$ cat config.mk
export PLATFORM = ihp-sg13g2
export DESIGN_NAME = dac_update_scheduler
export DESIGN_NICKNAME = d
export VERILOG_FILES = /design/src/rtl/dac_update_scheduler.sv
export SDC_FILE = /design/constraint.sdc
export NUM_CORES = 1
export LEC_CHECK = 0
export BUFFER_PORTS_ARGS = -buffer_cell sg13g2_buf_4
export CAP_MARGIN = 40
export CORE_ASPECT_RATIO = 0.9
export CORE_UTILIZATION = 58
export CTS_BUF_LIST = sg13g2_buf_16
export DETAILED_ROUTE_END_ITERATION = 8
export PLACE_DENSITY = 0.86
export SYNTH_ARGS = -nofsm -noshare
export SYNTH_HDL_FRONTEND = slang
export SYNTH_SLANG_ARGS = --single-unit
$ cat constraint.sdc
create_clock -name dataclk -period 2.94 [get_ports dataclk]
set_input_delay 0.735 -clock dataclk [delete_from_list [all_inputs] [get_ports dataclk]]
set_output_delay 0.735 -clock dataclk [all_outputs]
set_load 0.01 [all_outputs]
$ cat src/rtl/dac_update_scheduler.sv
`timescale 1ns/1ps
// Per-frame DAC update scheduler: captures per-DAC channel requests, arbitrates the shared
// HPF/threshold datapath round-robin between two DACs, then kicks the selected DAC's SPI shift.

module dac_update_scheduler #(
  parameter int unsigned NUM_CH      = 35,
  parameter int unsigned DP_TIMEOUT  = 64,
  parameter int unsigned SPI_TIMEOUT = 128
) (
  input  logic       dataclk,
  input  logic       reset,
  input  logic       SPI_start,
  input  logic [5:0] channel,
  input  logic       ch_valid,
  input  logic [1:0] DAC_en,
  input  logic [5:0] DAC_sel_1,
  input  logic [5:0] DAC_sel_2,
  output logic       dp_start,
  output logic       dp_dac_idx,
  input  logic       dp_done,
  output logic [1:0] spi_start,
  input  logic [1:0] spi_done,
  output logic [1:0] pending,
  output logic [1:0] overrun,
  output logic       timeout_err,
  input  logic       err_clr,
  output logic       frame_done,
  output logic [2:0] sched_state
);

  localparam int unsigned CH_W   = 6;
  localparam int unsigned MAX_TO = (DP_TIMEOUT > SPI_TIMEOUT) ? DP_TIMEOUT : SPI_TIMEOUT;
  localparam int unsigned CNT_W  = $clog2(MAX_TO + 1);
  localparam logic [CNT_W-1:0] CNT_MAX = {CNT_W{1'b1}};
  localparam logic [CNT_W-1:0] DP_LIM  = CNT_W'(DP_TIMEOUT - 1);
  localparam logic [CNT_W-1:0] SPI_LIM = CNT_W'(SPI_TIMEOUT - 1);
  localparam logic [CH_W-1:0]  LAST_CH = CH_W'(NUM_CH - 1);

  typedef enum logic [2:0] {
    S_IDLE     = 3'd0,
    S_ISSUE    = 3'd1,
    S_WAIT_DP  = 3'd2,
    S_SPI      = 3'd3,
    S_WAIT_SPI = 3'd4
  } state_e;

  state_e           state_q, state_d;
  logic             idx_q, idx_d;
  logic             last_q, last_d;
  logic [CNT_W-1:0] cnt_q, cnt_d, cnt_inc;
  logic [1:0]       pend_q, pend_d;
  logic [1:0]       ovr_q, ovr_d;
  logic [1:0]       rq_q, rq_d;
  logic [1:0]       spi_q, spi_d;
  logic             terr_q, terr_d;
  logic             dp_q, dp_d;
  logic             frame_q, frame_d;
  logic [1:0]       req, clr, inflight;

  assign req[0]   = ch_valid & SPI_start & DAC_en[0] & (channel == DAC_sel_1);
  assign req[1]   = ch_valid & SPI_start & DAC_en[1] & (channel == DAC_sel_2);
  assign inflight = (state_q == S_IDLE) ? 2'b00 : (idx_q ? 2'b10 : 2'b01);
  assign cnt_inc  = (cnt_q == CNT_MAX) ? cnt_q : cnt_q + CNT_W'(1);

  always_ff @(posedge dataclk or negedge reset) begin
    if (!reset) begin
      state_q <= S_IDLE;
      idx_q   <= 1'b0;
      last_q  <= 1'b1;
      cnt_q   <= '0;
      pend_q  <= '0;
      ovr_q   <= '0;
      rq_q    <= '0;
      spi_q   <= '0;
      terr_q  <= 1'b0;
      dp_q    <= 1'b0;
      frame_q <= 1'b0;
    end else begin
      state_q <= state_d;
      idx_q   <= idx_d;
      last_q  <= last_d;
      cnt_q   <= cnt_d;
      pend_q  <= pend_d;
      ovr_q   <= ovr_d;
      rq_q    <= rq_d;
      spi_q   <= spi_d;
      terr_q  <= terr_d;
      dp_q    <= dp_d;
      frame_q <= frame_d;
    end
  end

  always_comb begin
    state_d = state_q;
    idx_d   = idx_q;
    last_d  = last_q;
    cnt_d   = cnt_q;
    pend_d  = pend_q;
    ovr_d   = ovr_q;
    rq_d    = rq_q;
    spi_d   = 2'b00;
    terr_d  = terr_q;
    dp_d    = 1'b0;
    clr     = 2'b00;
    frame_d = ch_valid & (channel == LAST_CH);

    unique case (state_q)
      S_IDLE: begin
        if (|pend_q) begin
          idx_d   = (&pend_q) ? ~last_q : pend_q[1];
          state_d = S_ISSUE;
        end
      end
      S_ISSUE: begin
        dp_d    = 1'b1;
        cnt_d   = '0;
        state_d = S_WAIT_DP;
      end
      S_WAIT_DP: begin
        if (dp_done) begin
          state_d = S_SPI;
        end else if (cnt_q >= DP_LIM) begin
          terr_d     = 1'b1;
          clr[idx_q] = 1'b1;
          state_d    = S_IDLE;
        end else begin
          cnt_d = cnt_inc;
        end
      end
      S_SPI: begin
        spi_d[idx_q] = 1'b1;
        clr[idx_q]   = 1'b1;
        cnt_d        = '0;
        state_d      = S_WAIT_SPI;
      end
      S_WAIT_SPI: begin
        if (spi_done[idx_q]) begin
          last_d  = idx_q;
          state_d = S_IDLE;
        end else if (cnt_q >= SPI_LIM) begin
          terr_d  = 1'b1;
          last_d  = idx_q;
          state_d = S_IDLE;
        end else begin
          cnt_d = cnt_inc;
        end
      end
      default: state_d = S_IDLE;
    endcase

    // A request landing while its own DAC is in flight is kept so the pending clear cannot drop it.
    for (int k = 0; k < 2; k++) begin
      if (clr[k]) rq_d[k] = 1'b0;
      if (req[k]) begin
        pend_d[k] = 1'b1;
        if (pend_q[k] && !clr[k]) begin
          ovr_d[k] = 1'b1;
          if (inflight[k]) rq_d[k] = 1'b1;
        end
      end else if (clr[k]) begin
        pend_d[k] = rq_q[k] & DAC_en[k];
      end else if (!DAC_en[k] && !inflight[k]) begin
        pend_d[k] = 1'b0;
      end
    end

    if (err_clr) begin
      ovr_d  = 2'b00;
      terr_d = 1'b0;
    end
  end

  assign dp_start    = dp_q;
  assign dp_dac_idx  = idx_q;
  assign spi_start   = spi_q;
  assign pending     = pend_q;
  assign overrun     = ovr_q;
  assign timeout_err = terr_q;
  assign frame_done  = frame_q;
  assign sched_state = state_q;

endmodule

$ cat ihp-sg13g2_excerpts/config.mk
# Some lines of ihp-sg13g2/config.mk
# A value set with ?= is a default, which the design's own settings replace.
export DONT_USE_CELLS += \
sg13g2_lgcp_1 \
sg13g2_sighold \
sg13g2_slgcp_1 \
sg13g2_dfrbp_2
export MIN_ROUTING_LAYER    ?= Metal2
export MAX_ROUTING_LAYER    ?= Metal5
$ cat ihp-sg13g2_excerpts/tech.lef
# Some lines of ihp-sg13g2/lef/sg13g2_tech.lef
LAYER Metal2
  TYPE ROUTING ;
  DIRECTION VERTICAL ;
  PITCH 0.48 ;
  WIDTH 0.20 ;
END Metal2
LAYER Metal3
  TYPE ROUTING ;
  DIRECTION HORIZONTAL ;
  PITCH 0.42 ;
  WIDTH 0.20 ;
END Metal3
LAYER Metal4
  TYPE ROUTING ;
  DIRECTION VERTICAL ;
  PITCH 0.48 ;
  WIDTH 0.20 ;
END Metal4
LAYER Metal5
  TYPE ROUTING ;
  DIRECTION HORIZONTAL ;
  PITCH 0.42 ;
  WIDTH 0.20 ;
END Metal5
# Some lines of ihp-sg13g2/lef/sg13g2_stdcell.lef
SITE CoreSite
  CLASS CORE ;
  SIZE 0.48 BY 3.78 ;
END CoreSite
$ cat ihp-sg13g2_excerpts/setRC.tcl
# Some lines of ihp-sg13g2/setRC.tcl
# kohm/um and pF/um, for estimates until the routed wires are extracted.
set_layer_rc -layer Metal2 -resistance 2.53519E-03 -capacitance 1.69121E-04
set_layer_rc -layer Metal3 -resistance 1.54329E-03 -capacitance 1.82832E-04
set_layer_rc -layer Metal4 -resistance 6.31424E-04 -capacitance 1.66454E-04
set_layer_rc -layer Metal5 -resistance 6.84051E-04 -capacitance 8.57431E-05
set_wire_rc -signal -resistance 2.07259E-03 -capacitance 1.73072E-04
set_wire_rc -clock -resistance 2.48603E-03 -capacitance 1.44812E-04
$ cat ihp-sg13g2_excerpts/cells.lib
/* An excerpt, not the whole library; the values are those that the flow read. It holds, for a
   selection of cell families, the type with the most total area after synthesis of the first run.
   Some cells of the worst setup path after layout of the first run are included. Some of that
   path's arcs have their delay table, with only the index points near the path's slews and loads.
   Where several tables fit an arc's edges, the slowest sets its delay; tables that set no delay on
   this path are left out. Other cells, attributes and tables are omitted. */
/* ihp-sg13g2/lib/sg13g2_stdcell_typ_1p20V_25C.lib */
library (sg13g2_stdcell_typ_1p20V_25C) {
  delay_model : table_lookup;
  capacitive_load_unit (1,pf);
  leakage_power_unit : "1pW";
  time_unit : "1ns";
  voltage_unit : "1V";
  input_threshold_pct_fall : 50;
  input_threshold_pct_rise : 50;
  nom_temperature : 25;
  nom_voltage : 1.2;
  output_threshold_pct_fall : 50;
  output_threshold_pct_rise : 50;
  slew_lower_threshold_pct_fall : 20;
  slew_lower_threshold_pct_rise : 20;
  slew_upper_threshold_pct_fall : 80;
  slew_upper_threshold_pct_rise : 80;
  operating_conditions (sg13g2_stdcell_typ_1p20V_25C) {
    process : 1;
    temperature : 25;
    voltage : 1.2;
  }
  lu_table_template (TIMING_DELAY_7x7ds1) {
    variable_1 : input_net_transition;
    variable_2 : total_output_net_capacitance;
  }
  cell (sg13g2_a21oi_1) {
    area : 9.072;
    cell_leakage_power : 114.477;
    pin (Y) {
      direction : "output";
      function : "!((A1*A2)+B1)";
    }
    pin (A1) {
      direction : "input";
      capacitance : 0.00301392;
    }
    pin (A2) {
      direction : "input";
      capacitance : 0.00304949;
    }
    pin (B1) {
      direction : "input";
      capacitance : 0.00287829;
    }
  }
  cell (sg13g2_buf_4) {
    area : 14.5152;
    pin (X) {
      direction : "output";
      function : "A";
      timing () {
        related_pin : "A";
        timing_sense : positive_unate;
        timing_type : combinational;
        cell_fall (TIMING_DELAY_7x7ds1) {
          index_1 ("0.0186, 0.0966");
          index_2 ("0.001, 0.0936, 0.156");
          values ( \
            "0.0624446, 0.126646, 0.162059", \
            "0.0998451, 0.165055, 0.200625" \
          );
        }
      }
    }
    pin (A) {
      direction : "input";
      capacitance : 0.00370215;
    }
  }
  cell (sg13g2_dfrbpq_1) {
    area : 48.9888;
    cell_leakage_power : 510.516;
    pin (Q) {
      direction : "output";
      function : "IQ";
    }
    pin (CLK) {
      direction : "input";
      capacitance : 0.00276968;
    }
    pin (D) {
      direction : "input";
      capacitance : 0.00141962;
    }
    pin (RESET_B) {
      direction : "input";
      capacitance : 0.00508666;
    }
    ff (IQ,IQN) {
      clear : "RESET_B'";
      clocked_on : "CLK";
      next_state : "D";
    }
  }
  cell (sg13g2_mux2_1) {
    area : 18.144;
    pin (X) {
      direction : "output";
      function : "(!S*A0)+(S*A1)";
      timing () {
        related_pin : "S";
        timing_sense : negative_unate;
        timing_type : combinational;
        when : "(A0 * !A1)";
        cell_rise (TIMING_DELAY_7x7ds1) {
          index_1 ("0.0186, 0.0966");
          index_2 ("0.001, 0.0234");
          values ( \
            "0.115562, 0.184804", \
            "0.148863, 0.218209" \
          );
        }
      }
    }
    pin (A0) {
      direction : "input";
      capacitance : 0.00278055;
    }
    pin (A1) {
      direction : "input";
      capacitance : 0.00288461;
    }
    pin (S) {
      direction : "input";
      capacitance : 0.00505031;
    }
  }
  cell (sg13g2_nand2_1) {
    area : 7.2576;
    cell_leakage_power : 81.2456;
    pin (Y) {
      direction : "output";
      function : "!(A*B)";
    }
    pin (A) {
      direction : "input";
      capacitance : 0.00288593;
    }
    pin (B) {
      direction : "input";
      capacitance : 0.00297812;
    }
  }
  cell (sg13g2_nand3_1) {
    area : 9.072;
    pin (Y) {
      direction : "output";
      function : "!(A*B*C)";
      timing () {
        related_pin : "A";
        timing_sense : negative_unate;
        timing_type : combinational;
        cell_fall (TIMING_DELAY_7x7ds1) {
          index_1 ("0.0186, 0.0966, 0.174");
          index_2 ("0.001, 0.0234, 0.039");
          values ( \
            "0.0439296, 0.180243, 0.273306", \
            "0.0694206, 0.217081, 0.310674", \
            "0.0856332, 0.252329, 0.347774" \
          );
        }
      }
    }
    pin (A) {
      direction : "input";
      capacitance : 0.00287977;
    }
    pin (B) {
      direction : "input";
      capacitance : 0.00300949;
    }
    pin (C) {
      direction : "input";
      capacitance : 0.00297917;
    }
  }
  cell (sg13g2_o21ai_1) {
    area : 9.072;
    cell_leakage_power : 126.64;
    pin (Y) {
      direction : "output";
      function : "!((A1+A2)*B1)";
      timing () {
        related_pin : "A1";
        timing_sense : negative_unate;
        timing_type : combinational;
        cell_rise (TIMING_DELAY_7x7ds1) {
          index_1 ("0.0966, 0.174, 0.3294");
          index_2 ("0.001, 0.0234");
          values ( \
            "0.0953483, 0.256032", \
            "0.113884, 0.283765", \
            "0.14018, 0.334521" \
          );
        }
      }
    }
    pin (A1) {
      direction : "input";
      capacitance : 0.00337155;
    }
    pin (A2) {
      direction : "input";
      capacitance : 0.0033406;
    }
    pin (B1) {
      direction : "input";
      capacitance : 0.00320963;
    }
  }
  cell (sg13g2_xor2_1) {
    area : 14.5152;
    cell_leakage_power : 184.817;
    pin (X) {
      direction : "output";
      function : "(A^B)";
    }
    pin (A) {
      direction : "input";
      capacitance : 0.00574527;
    }
    pin (B) {
      direction : "input";
      capacitance : 0.00513561;
    }
  }
}
Use of the excerpt's cells after synthesis of the first run:

Instances and area
* dfrbpq_1: number 24, area of all instances 1175.7 um2
* xor2_1: number 12, area of all instances 174.2 um2
* o21ai_1: number 14, area of all instances 127.0 um2
* nand2_1: number 16, area of all instances 116.1 um2
* a21oi_1: number 10, area of all instances 90.7 um2
* mux2_1: number 3, area of all instances 54.4 um2
* nand3_1: number 6, area of all instances 54.4 um2
* buf_4: number 2, area of all instances 29.0 um2
* other types (19): number 90, area of all instances 908.9 um2
* all cells: number 177, area of all instances 2730.6 um2

Slew, load and delay along the final worst setup path of the first run:

With extracted wires. A load is pins plus wire; the timer also models wire resistance, so a delay can differ from the table's value at that load.

* path type: in2reg
* arrival at the input port: 0.7350 ns

Arcs
* buf_4: timing arc A to X, edge in and out fall to fall, input wire delay 0.0000 ns, input slew 0.0001 ns, fanout 2, load 0.0092 pF, cell delay 0.0592 ns
* nand2_1: timing arc B to Y, edge in and out fall to rise, input wire delay 0.0001 ns, input slew 0.0214 ns, fanout 1, load 0.0050 pF, cell delay 0.0390 ns
* nand4_1: timing arc D to Y, edge in and out rise to fall, input wire delay 0.0000 ns, input slew 0.0490 ns, fanout 3, load 0.0140 pF, cell delay 0.1968 ns
* o21ai_1: timing arc A1 to Y, edge in and out fall to rise, input wire delay 0.0002 ns, input slew 0.1919 ns, fanout 5, load 0.0202 pF, cell delay 0.2652 ns
* buf_1: timing arc A to X, edge in and out rise to rise, input wire delay 0.0002 ns, input slew 0.2362 ns, fanout 8, load 0.0331 pF, cell delay 0.2102 ns
* nand3_1: timing arc A to Y, edge in and out rise to fall, input wire delay 0.0009 ns, input slew 0.1415 ns, fanout 1, load 0.0063 pF, cell delay 0.1164 ns
* mux2_1: timing arc S to X, edge in and out fall to rise, input wire delay 0.0001 ns, input slew 0.0918 ns, fanout 1, load 0.0043 pF, cell delay 0.1569 ns

* arrival: 1.7802 ns
* data required time: 2.9532 ns
* setup slack: 1.1730 ns

==> metrics.md, run 1 <==
| Metric | Value |
|---|---|
| Nets | 255 |
| Final WL | 5.69 mm |
| Area fraction in compound gates after synthesis | 12.0% |
| Largest area contributor in the synthesized netlist | dfrbpq_1 |
| PnR Total Power | 1.22 mW |
| Endpoints failing setup | 0 |
| Gate Count Post-Synth | 177 |
| GR Overflow Total | 0 |
| Post-DP HPWL | 4.62 mm |
| H-Tree Depth | 2 |
| XOR/XNOR Fraction of Synth Area | 6.38% |
| Metal3 WL post-DR | 2.44 mm |
| Hold EP | sched_state[1]$_DFFE_PN0P_ |
| YS warnings | 1 |
| Run status | finished clean |
| Fin. max-slew vios | 0 |
| Maximum Capacitance Violations | 0 |
| Bufs and invs on worst path | 2 |
| Antenna violations before repair | 0 |
| Worst Setup End Kind | flip-flop |
| Worst Path Max Fanout | 8 |
| TritonRoute pass-1 iters | 4 |
| Die ar. | 10700 um^2 |
| Main area contributors after synthesis | dfrbpq_1 (43%), xor2_1 (6.4%), o21ai_1 (4.7%), nand2_1 (4.3%), nand4_1 (3.6%) |
| Metal4 wire length | 221 um |
| Number of gates resized after cts | 0 |
| Worst-Margin Slew | 0.327 ns |
| First-pass GRT wire length | 9.19 mm |
| Slowest CP cell | o21ai_1 |
| Clk pin slew, worst setup/hold paths | 0.02 ns |
| Pwr dens | 348 nW/um^2 |
| Critical path type | in -> reg |
| Wl on Metal2 | 3.03 mm |
| Worst Hold Depth | 1 |
| Syn nets | 205 |
| FF+latch count, synth | 24 |
| Share of layout cells above drive strength 1 | 20.9% |
| Global-route usage over all layers | 7.70% |
| Core area | 4350 um^2 |
| Avg WL per Cell | 25.3 um |
| # rows | 16 |
| Setup Skew | 0.000590 ns |
| CTS sink count | 24 |
| Inserted Diodes | 0 |
| Min-delay worst type | reg -> reg |
| R2r setup slk | 1.42 ns |
| Max incr delay on CP | 0.27 ns |
| Worst EP required | 2.95 ns |
| Vias | 1454 |
| Crit path cell chain | buf_4 -> nand2_1 -> nand4_1 -> o21ai_1 -> buf_1 -> nand3_1 -> mux2_1 |
| Largest family of logic cells by synthesized area | simple AND/OR/NAND/NOR gates |
| Largest net degree at the start of global routing | 9 |
| Sequential share of the synthesized area | 43.1% |
| Ports | 41 |
| RSZ-0062 raised after global routing | no |
| Die Width | 107 um |
| Worst Hold Slack | 0.286 ns |
| Commonest cells after routing, fill and taps aside | buf_4 (40), dfrbpq_1 (24), nand2_1 (16), inv_1 (14), o21ai_1 (14) |
| Clk Latency, worst-skew pair | 0.13 ns |
| CTS Buf Count | 5 |
| Startpoint types | input port |
| Post-synthesis area per instance | 15.4 um^2 |
| TNS Setup | 0 ns |
| # Post-CTS Setup Buffers | 0 |
| Worst VDD drop | 4.39 mV |
| Layout overhead on the synthesized area | 28.6% |
| Tcrit/Tclk final | 60.1% |
| Initial core utilization | 62.7% |
| Die Y | 100 um |
| Crit path max-delay family | simple AND/OR/NAND/NOR gates |
| R2R Path Start | sched_state[0]$_DFFE_PN0P_ |
| Proportion of synthesized area in mux cells | 1.99% |
| Pins over their fanout limit | 0 |
| Vias/cell | 6.46 |
| Synthesized area | 2730 um^2 |
| Placer's final routability congestion estimate | 0.582 |
| Vias in the first global route | 1449 |
| Post-layout min period | 1.77 ns |
| Slew headroom | 87.0% |
| Distinct cells, synth | 27 |
| Simple-gate portion of the synthesized area | 30.4% |
| Hold path startpoint | sched_state[2]$_DFFE_PN0P_ |
| Fmax | 0.566 GHz |
| Final Hold Viols | 0 |
| Worst r2r dst | cnt_q[0]$_DFFE_PN0P_ |
| Port Buf Inserts | 40 |
| Root buf cell | buf_16 |
| CP arrival | 1.78 ns |
| Lkg Pwr | 82.8 nW |
| Reg2Reg Depth | 7 |
| CTS tree | done |
| Synth top area share | 43.1% |
| Tapcells inserted | 0 |
| DRT antenna net count | 0 |
| Iter 0 DRT Violations | 107 |
| Post-route DRC | 0 |
| Fillers | 169 |
| Hold Buf Count CTS | 0 |
| Commonest non-fill, non-tap cell in the layout | buf_4 |
| Longest Clk Path Bufs | 2 |
cells by family (layout without fill, tap and decap cells):
kind of cell	count (synthesis)	count (layout)
simple gates	85	85
compound gates	33	33
flops	24	24
buf+inv	20	68
xor+xnor	12	12
mux	3	3
how the worst max path moves through the flow:
stage                     start              endpoint  slack [ns]  depth (start not counted)
finish              spi_done[1]  cnt_q[0]$_DFFE_PN0P_        1.17                          7
global placement    spi_done[1]  cnt_q[0]$_DFFE_PN0P_        1.13                          7
CTS                 spi_done[1]  cnt_q[0]$_DFFE_PN0P_        1.22                          7
floorplan           spi_done[1]  cnt_q[0]$_DFFE_PN0P_        1.38                          6
global route        spi_done[1]  cnt_q[0]$_DFFE_PN0P_        1.09                          7
detailed placement  spi_done[1]  cnt_q[2]$_DFFE_PN0P_        1.07                          7
sequential cells by signal, summed over array words and instances (netlist names):
signal and count:
pending 2, overrun 2, timeout_err 1, rq_q 2, dp_dac_idx 1, last_q 1
sched_state 3, dp_start 1, cnt_q 8, frame_done 1, spi_start 2
cells in the mapped netlist:
cell type,n
nor3_1,10
nand2b_1,6
or2_1,4
dfrbpq_1,24
inv_1,14
nand4_1,9
nand2_1,16
a21o_1,7
mux2_1,3
o21ai_1,14
a21oi_1,10
buf_8,2
xor2_1,12
buf_2,1
nor2_1,8
buf_4,2
and4_1,5
nor2_2,1
nor4_1,5
or3_1,2
buf_1,1
nor2b_1,3
nand3b_1,4
and3_1,5
nor3_2,1
nand3_1,6
a22oi_1,2
layer usage:
| metal | share of wire (%) | global-route usage (%) | vias to the layer above |
|---|---|---|---|
| Metal4 | 3.9 | 0.230 | 0 |
| Metal2 | 53 | 20.4 | 668 |
| Metal5 | 0 | 0 | - |
| Metal3 | 43 | 11.4 | 45 |
| Metal1 | - | - | 741 |
stage by stage:
stage / setup WS (ns) / cell area (um^2) / std cells / util [%]
4_1_cts: 1.22 / 3510 / 225 / 80.6
3_3_place_gp: 1.13 / 3280 / 220 / 75.4
3_5_place_dp: 1.07 / 3280 / 220 / 75.4
2_1_floorplan: 1.38 / 2730 / 177 / -
6_report: 1.17 / 3510 / 225 / 80.6
5_1_grt: 1.09 / 3510 / 225 / 80.6
final cells by class:
class	instances	area (um^2)	share of cell area, %
Timing Repair Buffer	49	646	18.4
Multi-Input combinational cell	133	1390	39.5
Clock buffer	5	227	6.46
Inverter	14	76.2	2.17
Sequential cell	24	1180	33.5
report_power, final:
group,internal [mW],switching [mW]
combinational,0.146,0.166
clock,0.247,0.0939
sequential,0.525,0.0436
total,0.918,0.304
worst reg2reg max path, stage by stage, from the launching register on:
cell      delay (ns)
dfrbpq_1        0.20
buf_1           0.16
nor2_2          0.10
nand4_1         0.19
o21ai_1         0.27
buf_1           0.21
nand3_1         0.12
mux2_1          0.16
Note: power is estimated with default switching activity, not from simulation.
==> run 2: changes to the inputs <==
--- a/config.mk
+++ b/config.mk
@@ -8,10 +8,10 @@
 export BUFFER_PORTS_ARGS = -buffer_cell sg13g2_buf_4
 export CAP_MARGIN = 40
 export CORE_ASPECT_RATIO = 0.9
-export CORE_UTILIZATION = 58
+export CORE_UTILIZATION = 49
 export CTS_BUF_LIST = sg13g2_buf_16
 export DETAILED_ROUTE_END_ITERATION = 8
-export PLACE_DENSITY = 0.86
+export PLACE_DENSITY = 0.77
 export SYNTH_ARGS = -nofsm -noshare
 export SYNTH_HDL_FRONTEND = slang
 export SYNTH_SLANG_ARGS = --single-unit
==> constraint.sdc (replaced) <==
create_clock -name dataclk -period 1.54 [get_ports dataclk]
set_input_delay 0.385 -clock dataclk [delete_from_list [all_inputs] [get_ports dataclk]]
set_output_delay 0.385 -clock dataclk [all_outputs]
set_load 0.01 [all_outputs]
==> run 2 against run 1 <==
Against the previous run:
- global-route usage is 0.34 points lower
- via count is 0.76% higher
- final area is 0.83% higher
- worst hold slack better by 0.0041 ns
- combinational power is 95% higher
- sequential share of layout area is 0.27 points lower
- total power is 93% higher
- clock power is 93% higher
- non-clock buffer count is 3 higher
- largest cell class unchanged
- largest power group unchanged
==> metrics.md, run 2 (synthesis gave the netlist of run 1 again) <==
| Metric | Value |
|---|---|
| CP arrival | 1.39 ns |
| Placed insts | 222 |
| Worst path setup slack after routing | 0.166 ns |
| Post-route DRC | 0 |
| TNS Setup | 0 ns |
| Largest net degree at the start of global routing | 9 |
| Startpoint types | flip-flop |
| Iter 0 DRT Violations | 115 |
| PnR Total Power | 2.36 mW |
| Die Y | 106 um |
| Share of layout cells above drive strength 1 | 21.1% |
| Nets | 258 |
| Inserted Diodes | 0 |
| Worst Path Max Fanout | 8 |
| Min-delay worst type | reg -> reg |
| Hold EP | rq_q[1]$_DFF_PN0_ |
| Tapcells inserted | 0 |
| Worst EP required | 1.56 ns |
| First-pass GRT wire length | 9.61 mm |
| Run status | finished clean |
| Setup Skew | 0.00108 ns |
| Max reg flops | 8 |
| Non-Filler Instances | 228 |
| Commonest cells after routing, fill and taps aside | buf_4 (41), dfrbpq_1 (24), nand2_1 (16), inv_1 (14), o21ai_1 (14) |
| Initial core utilization | 51.3% |
| Longest Clk Path Bufs | 2 |
| Avg WL per Cell | 26.5 um |
| CTS Buf Count | 5 |
| Clk Latency, worst-skew pair | 0.13 ns |
| Commonest non-fill, non-tap cell in the layout | buf_4 |
| Critical path type | reg -> reg |
| Slew headroom | 86.5% |
| Tcrit/Tclk final | 89.2% |
| TritonRoute pass-1 iters | 4 |
| Die Width | 114 um |
| Hold Buf Count CTS | 0 |
| Lkg Pwr | 138 nW |
| Final WL | 6.03 mm |
| Clk pin slew, worst setup/hold paths | 0.02 ns |
| CTS sink count | 24 |
| Worst VDD drop | 4.76 mV |
| Pre-CTS WS | 0.103 ns |
| Worst-Margin Slew | 0.339 ns |
| Die ar. | 12000 um^2 |
| Fmax | 0.728 GHz |
| Maximum Capacitance Violations | 0 |
| R2r setup slk | 0.17 ns |
| Antenna violations before repair | 0 |
| Worst Setup End Kind | flip-flop |
| Root buf cell | buf_16 |
| Vias | 1465 |
| Post-DP HPWL | 4.87 mm |
| Reg2Reg Depth | 7 |
| DRT antenna net count | 0 |
| Vias in the first global route | 1478 |
| Final Hold Viols | 0 |
| Reg with most FFs | cnt_q |
| Endpoints failing setup | 0 |
| CTS tree | done |
| Pwr dens | 666 nW/um^2 |
| RSZ-0062 raised after global routing | no |
| H-Tree Depth | 2 |
| Ports | 41 |
| Worst r2r dst | cnt_q[5]$_DFFE_PN0P_ |
| Core area | 5320 um^2 |
| Hold path startpoint | rq_q[1]$_DFF_PN0_ |
| Global-route usage over all layers | 7.37% |
| Post-layout min period | 1.37 ns |
| R2R Path Start | cnt_q[0]$_DFFE_PN0P_ |
| Port Buf Inserts | 40 |
| GR Overflow Total | 0 |
| Fin. max-slew vios | 0 |
| Worst Hold Depth | 2 |
| Pins over their fanout limit | 0 |
| Vias/cell | 6.43 |
| Layout overhead on the synthesized area | 29.6% |
| Crit path from | cnt_q[0]$_DFFE_PN0P_ |
| # rows | 18 |
| Placer's final routability congestion estimate | 0.485 |
[run 2: cell types whose count changed in the layout (fill, tap and decap cells not counted), sizes merged]
| cell | change |
|---|---|
| buf | +3 |
[run 2: worst max-delay path: stages (launching register included)]
cell and delay (ns):
dfrbpq_1 0.25, nand3_1 0.12, buf_4 0.11, nor3_2 0.19, a22oi_1 0.19, buf_1 0.18
and4_1 0.13, a21o_1 0.10
[run 2: how the worst max path moves through the flow]
stage                             endpoint  slack (ns)  cells after the start
global placement      cnt_q[4]$_DFFE_PN0P_        0.19                      7
CTS                   cnt_q[5]$_DFFE_PN0P_        0.13                      6
global route          cnt_q[5]$_DFFE_PN0P_        0.06                      7
finish                cnt_q[5]$_DFFE_PN0P_        0.17                      7
floorplan             cnt_q[0]$_DFFE_PN0P_        0.33                      6
detailed placement  overrun[1]$_DFFE_PN0P_        0.10                      6
[run 2: layer usage]
metal	vias to the layer above	global-route usage [%]	wire length, um
Metal2	681	20.4	3460
Metal5	-	0	0
Metal3	32	10.3	2460
Metal4	0	0	118
Metal1	752	-	-
[run 2: layout make-up]
| class | count | area [um^2] |
|---|---|---|
| Fill cell | 269 | 1780 |
| Multi-Input combinational cell | 133 | 1390 |
| Sequential cell | 24 | 1180 |
| Timing Repair Buffer | 52 | 675 |
| Clock buffer | 5 | 227 |
| Inverter | 14 | 76.2 |
[run 2: metrics by stage]
step,hold WS (ns),utilization (%),instance area (um^2)
final,0.290,66.5,3540
after global routing,0.314,66.5,3540
after CTS,0.290,66.2,3530
after detailed placement,0.280,62.0,3300
after global placement,0.273,62.0,3300
after floorplan,0.262,-,2730
[run 2: timing repair]
action                                 in CTS  in global routing
resized for setup                           0                  0
endpoints found under the hold margin       0                  0
setup buffers                               0                  1
setup endpoints to repair                   0                  2
[run 2: report_power, final]
| part | internal [mW] | switching (mW) | total (mW) |
|---|---|---|---|
| Clock | 0.472 | 0.186 | 0.659 |
| Combinational | 0.291 | 0.319 | 0.609 |
| Sequential | 1.00 | 0.0869 | 1.09 |
| Total | 1.76 | 0.592 | 2.36 |
